===== src/rtl/apb_req_arbiter.sv =====
// ---------------------------------------------------------------------------
// apb_req_arbiter
//
// This is a two-requester APB master. Two local command ports compete for
// one shared APB slave. The block runs the IDLE/SETUP/ACCESS sequence on
// behalf of whichever requester wins arbitration. The completion goes back
// to that requester as a one-cycle ack, together with read data and an
// error flag. When both ports request in the same cycle, a round-robin
// pointer decides which one is served.
//
// Optional feature:
//    APB_TIMEOUT_EN  When this macro is defined, an ACCESS watchdog is added.
//                    After TIMEOUT_CYC wait cycles without pready, the
//                    transfer is abandoned and the requester receives ack
//                    with err=1.
//
// Parameters:
//    ADDR_W       APB address width
//    DATA_W       APB data width
//    TIMEOUT_CYC  ACCESS wait-cycle limit (APB_TIMEOUT_EN only)
//
// Ports:
//    pclk, preset_n          clock, synchronous active-low reset
//    req0/1, wr0/1           command valid (held until ack), 1 = write
//    addr0/1, wdata0/1       command address and write data
//    ack0/1                  one-cycle completion pulse
//    rdata0/1, err0/1        read data / error, valid with ack and held
//    psel, penable, pwrite   APB control
//    paddr, pwdata           APB address / write data
//    prdata, pready, pslverr APB slave response
// ---------------------------------------------------------------------------
module apb_req_arbiter #(
   parameter int ADDR_W      = 8,
   parameter int DATA_W      = 8,
   parameter int TIMEOUT_CYC = 16
) (
   input  logic              pclk,
   input  logic              preset_n,
   input  logic              req0,
   input  logic              wr0,
   input  logic [ADDR_W-1:0] addr0,
   input  logic [DATA_W-1:0] wdata0,
   input  logic              req1,
   input  logic              wr1,
   input  logic [ADDR_W-1:0] addr1,
   input  logic [DATA_W-1:0] wdata1,
   output logic              ack0,
   output logic [DATA_W-1:0] rdata0,
   output logic              err0,
   output logic              ack1,
   output logic [DATA_W-1:0] rdata1,
   output logic              err1,
   output logic              psel,
   output logic              penable,
   output logic              pwrite,
   output logic [ADDR_W-1:0] paddr,
   output logic [DATA_W-1:0] pwdata,
   input  logic [DATA_W-1:0] prdata,
   input  logic              pready,
   input  logic              pslverr
);

   typedef enum logic [1:0] {
      ST_IDLE   = 2'd0,
      ST_SETUP  = 2'd1,
      ST_ACCESS = 2'd2
   } state_t;

   state_t            state, state_next;
   logic              grant_id, grant_id_next;
   logic              prio, prio_next;
   logic              psel_next, penable_next, pwrite_next;
   logic [ADDR_W-1:0] paddr_next;
   logic [DATA_W-1:0] pwdata_next;
   logic              ack0_next, ack1_next, err0_next, err1_next;
   logic [DATA_W-1:0] rdata0_next, rdata1_next;
   logic              elig0, elig1, pick;

`ifdef APB_TIMEOUT_EN
   localparam int CNT_W = $clog2(TIMEOUT_CYC + 1);
   logic [CNT_W-1:0] tmo_cnt, tmo_cnt_next;
`endif

   // A requester that is receiving its ack in this cycle is still shown
   // with req high, because it drops req in this same cycle. Masking it out
   // here stops the same command from being granted a second time.
   assign elig0 = req0 & ~ack0;
   assign elig1 = req1 & ~ack1;

   // State register. All APB and requester-facing outputs are also
   // registered here, so no output is driven by a combinational path.
   always_ff @(posedge pclk) begin
      if (!preset_n) begin
         state    <= ST_IDLE;
         grant_id <= 1'b0;
         prio     <= 1'b0;
         psel     <= 1'b0;
         penable  <= 1'b0;
         pwrite   <= 1'b0;
         paddr    <= '0;
         pwdata   <= '0;
         ack0     <= 1'b0;
         ack1     <= 1'b0;
         err0     <= 1'b0;
         err1     <= 1'b0;
         rdata0   <= '0;
         rdata1   <= '0;
`ifdef APB_TIMEOUT_EN
         tmo_cnt  <= '0;
`endif
      end else begin
         state    <= state_next;
         grant_id <= grant_id_next;
         prio     <= prio_next;
         psel     <= psel_next;
         penable  <= penable_next;
         pwrite   <= pwrite_next;
         paddr    <= paddr_next;
         pwdata   <= pwdata_next;
         ack0     <= ack0_next;
         ack1     <= ack1_next;
         err0     <= err0_next;
         err1     <= err1_next;
         rdata0   <= rdata0_next;
         rdata1   <= rdata1_next;
`ifdef APB_TIMEOUT_EN
         tmo_cnt  <= tmo_cnt_next;
`endif
      end
   end

   // Next-state and next-output logic. psel and penable are computed from
   // the state being entered, so the registered copies line up with the
   // state register. ack is a default-zero pulse. err and rdata hold their
   // value unless a completion overwrites them.
   always_comb begin
      state_next    = state;
      grant_id_next = grant_id;
      prio_next     = prio;
      psel_next     = 1'b0;
      penable_next  = 1'b0;
      pwrite_next   = pwrite;
      paddr_next    = paddr;
      pwdata_next   = pwdata;
      ack0_next     = 1'b0;
      ack1_next     = 1'b0;
      err0_next     = err0;
      err1_next     = err1;
      rdata0_next   = rdata0;
      rdata1_next   = rdata1;
      pick          = 1'b0;
`ifdef APB_TIMEOUT_EN
      tmo_cnt_next  = tmo_cnt;
`endif

      case (state)
         ST_IDLE: begin
            if (elig0 || elig1) begin
               // When both requesters are eligible, the pointer decides.
               // Otherwise the single eligible requester wins. In both
               // cases priority then passes to the loser.
               pick          = (elig0 && elig1) ? prio : elig1;
               grant_id_next = pick;
               prio_next     = ~pick;
               pwrite_next   = pick ? wr1    : wr0;
               paddr_next    = pick ? addr1  : addr0;
               pwdata_next   = pick ? wdata1 : wdata0;
               psel_next     = 1'b1;
               state_next    = ST_SETUP;
            end
         end

         ST_SETUP: begin
            psel_next    = 1'b1;
            penable_next = 1'b1;
            state_next   = ST_ACCESS;
`ifdef APB_TIMEOUT_EN
            tmo_cnt_next = '0;
`endif
         end

         ST_ACCESS: begin
            psel_next    = 1'b1;
            penable_next = 1'b1;
            if (pready) begin
               psel_next    = 1'b0;
               penable_next = 1'b0;
               state_next   = ST_IDLE;
               if (grant_id) begin
                  ack1_next = 1'b1;
                  err1_next = pslverr;
                  if (!pwrite) rdata1_next = prdata;
               end else begin
                  ack0_next = 1'b1;
                  err0_next = pslverr;
                  if (!pwrite) rdata0_next = prdata;
               end
`ifdef APB_TIMEOUT_EN
            end else if (tmo_cnt == CNT_W'(TIMEOUT_CYC - 1)) begin
               // This is the last allowed wait cycle. The transfer is
               // abandoned and reported as an error, and rdata keeps its
               // old value.
               psel_next    = 1'b0;
               penable_next = 1'b0;
               state_next   = ST_IDLE;
               tmo_cnt_next = '0;
               if (grant_id) begin
                  ack1_next = 1'b1;
                  err1_next = 1'b1;
               end else begin
                  ack0_next = 1'b1;
                  err0_next = 1'b1;
               end
            end else begin
               tmo_cnt_next = tmo_cnt + CNT_W'(1);
`endif
            end
         end

         default: begin
            state_next = ST_IDLE;
         end
      endcase
   end

endmodule


===== config.mk =====
export PLATFORM = asap7
export DESIGN_NAME = apb_req_arbiter
export DESIGN_NICKNAME = d
export VERILOG_FILES = /design/src/rtl/apb_req_arbiter.sv
export SDC_FILE = /design/constraint.sdc
export NUM_CORES = 1
export LEC_CHECK = 0
export ABC_AREA = 1
export BUFFER_PORTS_ARGS = -buffer_cell BUFx2_ASAP7_75t_R
export CORE_MARGIN = 1
export CORE_UTILIZATION = 45
export CORNER = BC
export CTS_CLUSTER_DIAMETER = 30
export DETAILED_ROUTE_END_ITERATION = 10
export PLACE_DENSITY = 0.76
export SYNTH_ARGS = -nofsm -noshare
export SYNTH_HDL_FRONTEND = slang
export SYNTH_SLANG_ARGS = --single-unit
export TNS_END_PERCENT = 20

===== constraint.sdc =====
# times in ps, capacitances in fF
create_clock -name pclk -period 160 [get_ports pclk]
set_clock_uncertainty 5 [all_clocks]
set_input_delay 8 -clock pclk [delete_from_list [all_inputs] [get_ports pclk]]
set_output_delay 8 -clock pclk [all_outputs]
set_load 1 [all_outputs]

==> metrics, run 1 <==
critical path data arrival time 183 ps; die height between 10 and 15 um; Period Utilization, post-route 98.6%; buffer depth of the longest clock path 2; leading cell type in the layout, fill and taps excluded BUFx2_ASAP7_75t_R; layout overhead on the synthesized area 52.1%; sequential fraction of the synthesis area 37.9%; Max Freq 6340 MHz; synthesized flop and latch total 43; GR Overflow Total 0; routed length per placed instance 1.50 um; result of the run completed; number of top-level design ports 87; Initial Util 46.4%; synth unique cells 21; number of max-cap violations 0; Clk Latency, worst-skew pair 40 ps; number of failing hold endpoints at the final stage 0; vias per cell between 5 and 6; library cell used as clock root buffer BUFx2_ASAP7_75t_R; clock period minus final worst setup slack 158 ps; Final Worst Setup Slack 2.30 ps; final setup violating endpoints 0; element type at the critical path end flop; sw power ~320 uW; leakage component of the power about 30 nW; crit path launch type flop; unrepaired setup endpoints after global routing true; sum of negative setup slack 0 ps; CP max FO 3; H-tree levels 2; Seq pwr share 47.6%; count of standard-cell rows 31; total global routing track utilization 8.73%; Final Core Density 70.5%; post-detailed-route DRC marker count 0; number of cells produced by synthesis roughly 260; overall die width 10.6 um; Syn Area/Cell 0.130 um^2; post-layout power 965 uW; CP Data Required Time ~180 ps; Max-slew headroom 79.2%; total detailed-routing wirelength 787 um; number of warnings printed during yosys synthesis 1; core footprint 71.4 um^2; gp weighted congestion roughly 0.52; peak per-stage delay on the critical path 49 ps; Worst Hold Class in -> reg; remaining number of nets flagged by the antenna check after routing 0; Max rail drop VDD 5.15 mV; max-slew violation total from the final report 0; fraction of layout cells with a size suffix above 1 just over 50%; most used cells in the layout excluding fill and tap cells 200 x BUFx2_ASAP7_75t_R, 51 x AOI21x1_ASAP7_75t_R, 48 x INVx1_ASAP7_75t_R; actual transition at the worst max-transition pin 66.4 ps; vias after detailed routing 2941; number of nets produced by synthesis between 300 and 400; cell area power density 19200 nW/um^2; violation count after the first detailed-route iteration 23; largest net degree at the start of global routing 27; switching portion of total power approximately a third; TritonCTS clock tree done; type of the worst setup path reg -> reg; worst path cell trace AND2x4 -> OAI21x1 -> BUFx3 -> NOR2x1 -> OAI21x1 -> BUFx2 -> AOI21x1; Port Buffers 86; HPWL after detailed placement 507 um; count of inserted antenna diode cells 0; Die Footprint 112 um^2; Slowest-stage cell, CP DFFHQNx1_ASAP7_75t_R; worst setup slack after placement -0.793 ps; Internal 650 uW; total iterations of the first detailed-routing run 3; post-CTS clock slew at the launch and capture registers of the worst setup and hold paths roughly 29 ps; global-route wire length before repair roughly 1.3 mm; CTS buffer count 5; number of nets in the final layout 511; CTS sink cnt 43; proportion of power drawn by the clock network 19.2%; netlist area before placement around 33 um^2; cell repeated most along the worst path OAI21x1_ASAP7_75t_R; share of power burned in combinational logic 33.2%; number of global-route vias before repair 3011
## state kept, by name, indices dropped and copies added (netlist names), 2 cells and up
| signal | cells |
|---|---|
| paddr | 8 |
| rdata0 | 8 |
| pwdata | 8 |
| rdata1 | 8 |
| state | 2 |
## synth_stat cells
master | count | area, um^2
NOR2x1_ASAP7_75t_R | 23 | 2.01
OA21x2_ASAP7_75t_R | 2 | 0.204
AND2x2_ASAP7_75t_R | 3 | 0.262
NAND3x1_ASAP7_75t_R | 17 | 2.73
BUFx6f_ASAP7_75t_R | 1 | 0.146
INVx1_ASAP7_75t_R | 49 | 2.14
BUFx3_ASAP7_75t_R | 4 | 0.350
NOR2x2_ASAP7_75t_R | 1 | 0.146
BUFx2_ASAP7_75t_R | 6 | 0.437
AO21x1_ASAP7_75t_R | 2 | 0.175
AND2x4_ASAP7_75t_R | 2 | 0.292
NAND2x2_ASAP7_75t_R | 4 | 0.583
INVx2_ASAP7_75t_R | 2 | 0.117
AOI21x1_ASAP7_75t_R | 51 | 5.95
OAI21x1_ASAP7_75t_R | 19 | 2.22
AND3x1_ASAP7_75t_R | 2 | 0.175
AOI211x1_ASAP7_75t_R | 2 | 0.350
AND4x1_ASAP7_75t_R | 2 | 0.204
BUFx12f_ASAP7_75t_R | 2 | 0.525
DFFHQNx1_ASAP7_75t_R | 43 | 12.5
NAND2x1_ASAP7_75t_R | 18 | 1.57
## cell families after synthesis
logic type | after synthesis | share of synthesized area [%]
buf+inv | 64 | 11.2
compound gates | 76 | 26.8
simple gates | 72 | 24.1
flops | 43 | 37.9
## repair_timing
item | 4_1_cts | 5_1_grt
endpoints found under the setup margin | 9 | 32
gates resized for setup | 3 | 4
hold endpoints to repair | 41 | 7
hold buffers | 101 | 7
gates cloned | 0 | 1
pin swaps | 0 | 2
setup buffers | 0 | 2
## layer usage
metal / vias up / routed length [um] / global-route usage, %
M1: 1217 / - / -
M2: 1526 / 260 / 15.4
M3: 133 / 410 / 19.3
M4: 65 / 51 / 2.85
M5: 0 / 64 / 4.79
M6: 0 / 0 / 0
M7: - / 0 / 0
## power groups by stage
stage	registers [mW]	clock network [mW]	logic (mW)
after floorplan	0.474	0	0.177
after global placement	0.474	0	0.251
after detailed placement	0.475	0	0.252
after CTS	0.459	0.189	0.308
after global routing	0.461	0.199	0.334
final	0.459	0.185	0.320
## critical path: cells and delay by family, from the launching register on
| kind | cells | cell delay [ps] |
|---|---|---|
| buf+inv | 2 | 34 |
| simple gates | 2 | 27 |
| flops | 1 | 49 |
| compound gates | 3 | 30 |
## final timing paths
path                                 from         to  slack [ps]  depth (start not counted)
worst max-delay path                 ack1   paddr[2]           2                          7
worst min-delay path             addr0[7]   paddr[7]           1                          5
worst max register to register       ack1   paddr[2]           2                          7
worst min register to register  rdata1[4]  rdata1[4]          40                          3
## stage by stage
| step | area [um^2] | std cells | hold slack, ps |
|---|---|---|---|
| global placement | 41.5 | 407 | 20.0 |
| global route | 50.4 | 525 | 0.112 |
| CTS | 49.5 | 515 | -1.47 |
| detailed placement | 41.5 | 407 | 20.2 |
| floorplan | 33.1 | 255 | 7.33 |
| finish | 50.4 | 525 | 0.960 |
## layout make-up
type | count | area (um^2)
Clock inverter | 1 | 0.0729
Multi-Input combinational cell | 149 | 17.0
Timing Repair Buffer | 213 | 16.2
Clock buffer | 6 | 0.437
Fill cell | 364 | 21.0
Sequential cell | 43 | 12.6
Tap cell | 62 | 1.81
Inverter | 51 | 2.29
(Power assumes the default switching activity.)
==> inputs of run 2 (changes only) <==
--- a/config.mk
+++ b/config.mk
@@ -12,7 +12,7 @@
 export CORNER = BC
 export CTS_CLUSTER_DIAMETER = 30
 export DETAILED_ROUTE_END_ITERATION = 10
-export PLACE_DENSITY = 0.76
+export PLACE_DENSITY = 0.87
 export SYNTH_ARGS = -nofsm -noshare
 export SYNTH_HDL_FRONTEND = slang
 export SYNTH_SLANG_ARGS = --single-unit
==> run 2 against run 1 <==
The run now ends with negative hold slack, negative setup slack unresolved; maximum frequency shrank 2.8%; die area is the same; largest power group unchanged; critical endpoint is now paddr[6]; global-route usage grew 0.34 points; worst setup slack lost 4.6 ps; sequential cell count is the same; combinational power shrank 2%; utilization grew 0.31 points.
==> metrics, run 2 (synthesis gave the netlist of run 1 again) <==
result of the run finished with violations; violations in the final reports negative hold slack, negative setup slack; violation count after the first detailed-route iteration 25 (+8.7%); Die Footprint 112 um^2 (unchanged); worst path cell trace BUFx3 -> NAND2x2 -> AOI21x1 -> BUFx6f -> NOR2x1 -> AOI21x1 -> AOI21x1; CTS sink cnt 43 (unchanged); Clk Latency, worst-skew pair 41 ps (about the same); max-slew violation total from the final report 0 (unchanged); layout overhead on the synthesized area 52.7%; cell repeated most along the worst path AOI21x1_ASAP7_75t_R; post-detailed-route DRC marker count 0 (unchanged); largest net degree at the start of global routing 27 (unchanged); peak per-stage delay on the critical path 45 ps (-4 ps); number of failing hold endpoints at the final stage 1 (+1); M3 Wirelength 416 um (+1.5%); CTS buffer count 5 (unchanged); filler cell count 314 (-14%); number of global-route vias before repair 2932 (-2.6%); Max rail drop VDD 9.40 mV (+83%); number of top-level design ports 87 (unchanged); overall die width 10.6 um (unchanged); M4 Wirelength 76 um (+49%); proportion of power drawn by the clock network 26.7% (+7.5 points); uppermost signal routing layer after detailed routing M5; HPWL after detailed placement 516 um (+1.9%); total global routing track utilization 9.06% (+0.34 points); critical path data arrival time 186 ps (+4 ps); total iterations of the first detailed-routing run 2 (-1); gp weighted congestion 0.521 (-0.74%); final setup violating endpoints 7 (+7); global-route wire length before repair 1.30 mm (+3.5%); vias per cell 5.72 (+2.1%); core footprint 71.4 um^2 (unchanged); Max Freq 6160 MHz (-2.8%); type of the worst setup path reg -> reg; Port Buffers 86 (unchanged); CP max FO 14 (+11); post-CTS clock slew at the launch and capture registers of the worst setup and hold paths 31 ps (+3 ps); final non-filler cell total 525 (unchanged); GR Overflow Total 0 (unchanged); buffer depth of the longest clock path 2 (unchanged); post-layout power 1.06 mW (+9.6%); Final Worst Setup Slack -2.31 ps (-4.61 ps); worst setup slack after placement 3.33 ps (+4.12 ps); number of max-cap violations 0 (unchanged); total area of multi-input combinational cells 16.9 um^2 (-0.60%); leakage component of the power 30.8 nW (+0.46%); count of inserted antenna diode cells 0 (unchanged); Placed Cells incl. Taps 404 (-0.74%); number of nets in the final layout 510 (-0.20%); post-place instance area 41.3 um^2 (-0.49%); total detailed-routing wirelength 819 um (+4.1%); post-CTS setup repair buffer count 0 (unchanged); TritonCTS clock tree done; Max-slew headroom 80.1% (+0.87 points); element type at the critical path end flop; sw power 333 uW (+5.8%); cell area power density 20900 nW/um^2 (+9.1%); count of standard-cell rows 31 (unchanged); leading cell type in the layout, fill and taps excluded BUFx2_ASAP7_75t_R; CP Data Required Time 184 ps (about the same); length of routed wiring on M2 273 um (+5.0%); switching portion of total power 31.5% (-1.1 points); Worst Hold Class in -> reg; remaining number of nets flagged by the antenna check after routing 0 (unchanged); most used cells in the layout excluding fill and tap cells 203 x BUFx2_ASAP7_75t_R, 51 x AOI21x1_ASAP7_75t_R, 48 x INVx1_ASAP7_75t_R; actual transition at the worst max-transition pin 63.6 ps (-2.79 ps); unrepaired setup endpoints after global routing true; vias after detailed routing 3003 (+2.1%); die height 10.6 um (unchanged); share of power burned in combinational logic 29.8% (-3.4 points); Slowest-stage cell, CP DFFHQNx1_ASAP7_75t_R; Finished Cell Area 50.6 um^2 (+0.43%); sequential cell area 12.5 um^2 (-0.12%); crit path launch type flop; clock period minus final worst setup slack 162 ps (+4.61 ps); library cell used as clock root buffer BUFx2_ASAP7_75t_R; fraction of layout cells with a size suffix above 1 51.0% (-0.22 points); Seq pwr share 43.5% (-4.1 points); routed length per placed instance 1.56 um (+4.1%); H-tree levels 2 (unchanged); Period Utilization, post-route 101% (+2.9 points); Hold WS -0.318 ps (-1.28 ps); Internal 724 uW (+11%); Initial Util 46.4% (unchanged)
-- run 2: cell count changes in the layout (fill, tap and decap cells not counted), sizes merged --
| cell | before | now |
|---|---|---|
| INV | 52 | 53 |
| NAND2 | 23 | 22 |
-- run 2: worst paths after layout --
path / startpoint / end / slack [ps] / depth (start not counted)
max: state[1] / paddr[6] / -2 / 7
min: wdata0[5] / pwdata[5] / -0.3 / 5
max reg2reg: state[1] / paddr[6] / -2 / 7
min reg2reg: rdata0[2] / rdata0[2] / 40 / 3
-- run 2: per-stage QoR --
| stage | hold slack [ps] | util (%) | TNS (ps) |
|---|---|---|---|
| after global placement | 20.0 | 57.9 | 0 |
| after floorplan | 7.33 | - | 0 |
| after CTS | -1.96 | 69.5 | 0 |
| final | -0.318 | 70.8 | -12.5 |
| after global routing | -0.00995 | 70.8 | -78.2 |
| after detailed placement | 20.5 | 57.9 | 0 |
-- run 2: layer usage --
metal / GRT usage, % / up-vias
M1: - / 1215
M2: 17.6 / 1545
M3: 19.5 / 192
M4: 2.67 / 51
M5: 4.18 / 0
M6: 0 / 0
M7: 0 / -
-- run 2: critical path, delay by kind of cell, from the launching register on --
kind | cells | cell delay, ps
buffers and inverters | 2 | 41
DFF | 1 | 45
AOI/OAI and AO/OA | 3 | 32
and+or+nand+nor | 2 | 23
-- run 2: power by group through the flow --
stage / clock network [mW] / registers (mW) / logic, mW
2_1_floorplan: 0 / 0.474 / 0.177
3_3_place_gp: 0 / 0.474 / 0.247
3_5_place_dp: 0 / 0.474 / 0.250
4_1_cts: 0.284 / 0.459 / 0.304
5_1_grt: 0.294 / 0.461 / 0.329
6_report: 0.283 / 0.460 / 0.315
-- run 2: timing repair --
item,4_1_cts,5_1_grt
resized for setup,2,3
endpoints found under the hold margin,41,10
endpoints found under the setup margin,3,18
pin swaps,0,1
hold buffers,101,12
-- run 2: area by class of cell --
type / count / area share [%]
Multi-Input combinational cell: 148 / 33.4
Timing Repair Buffer: 213 / 31.8
Sequential cell: 43 / 24.8
Inverter: 51 / 4.55
Tap cell: 62 / 3.57
Clock buffer: 6 / 1.59
Clock inverter: 2 / 0.288
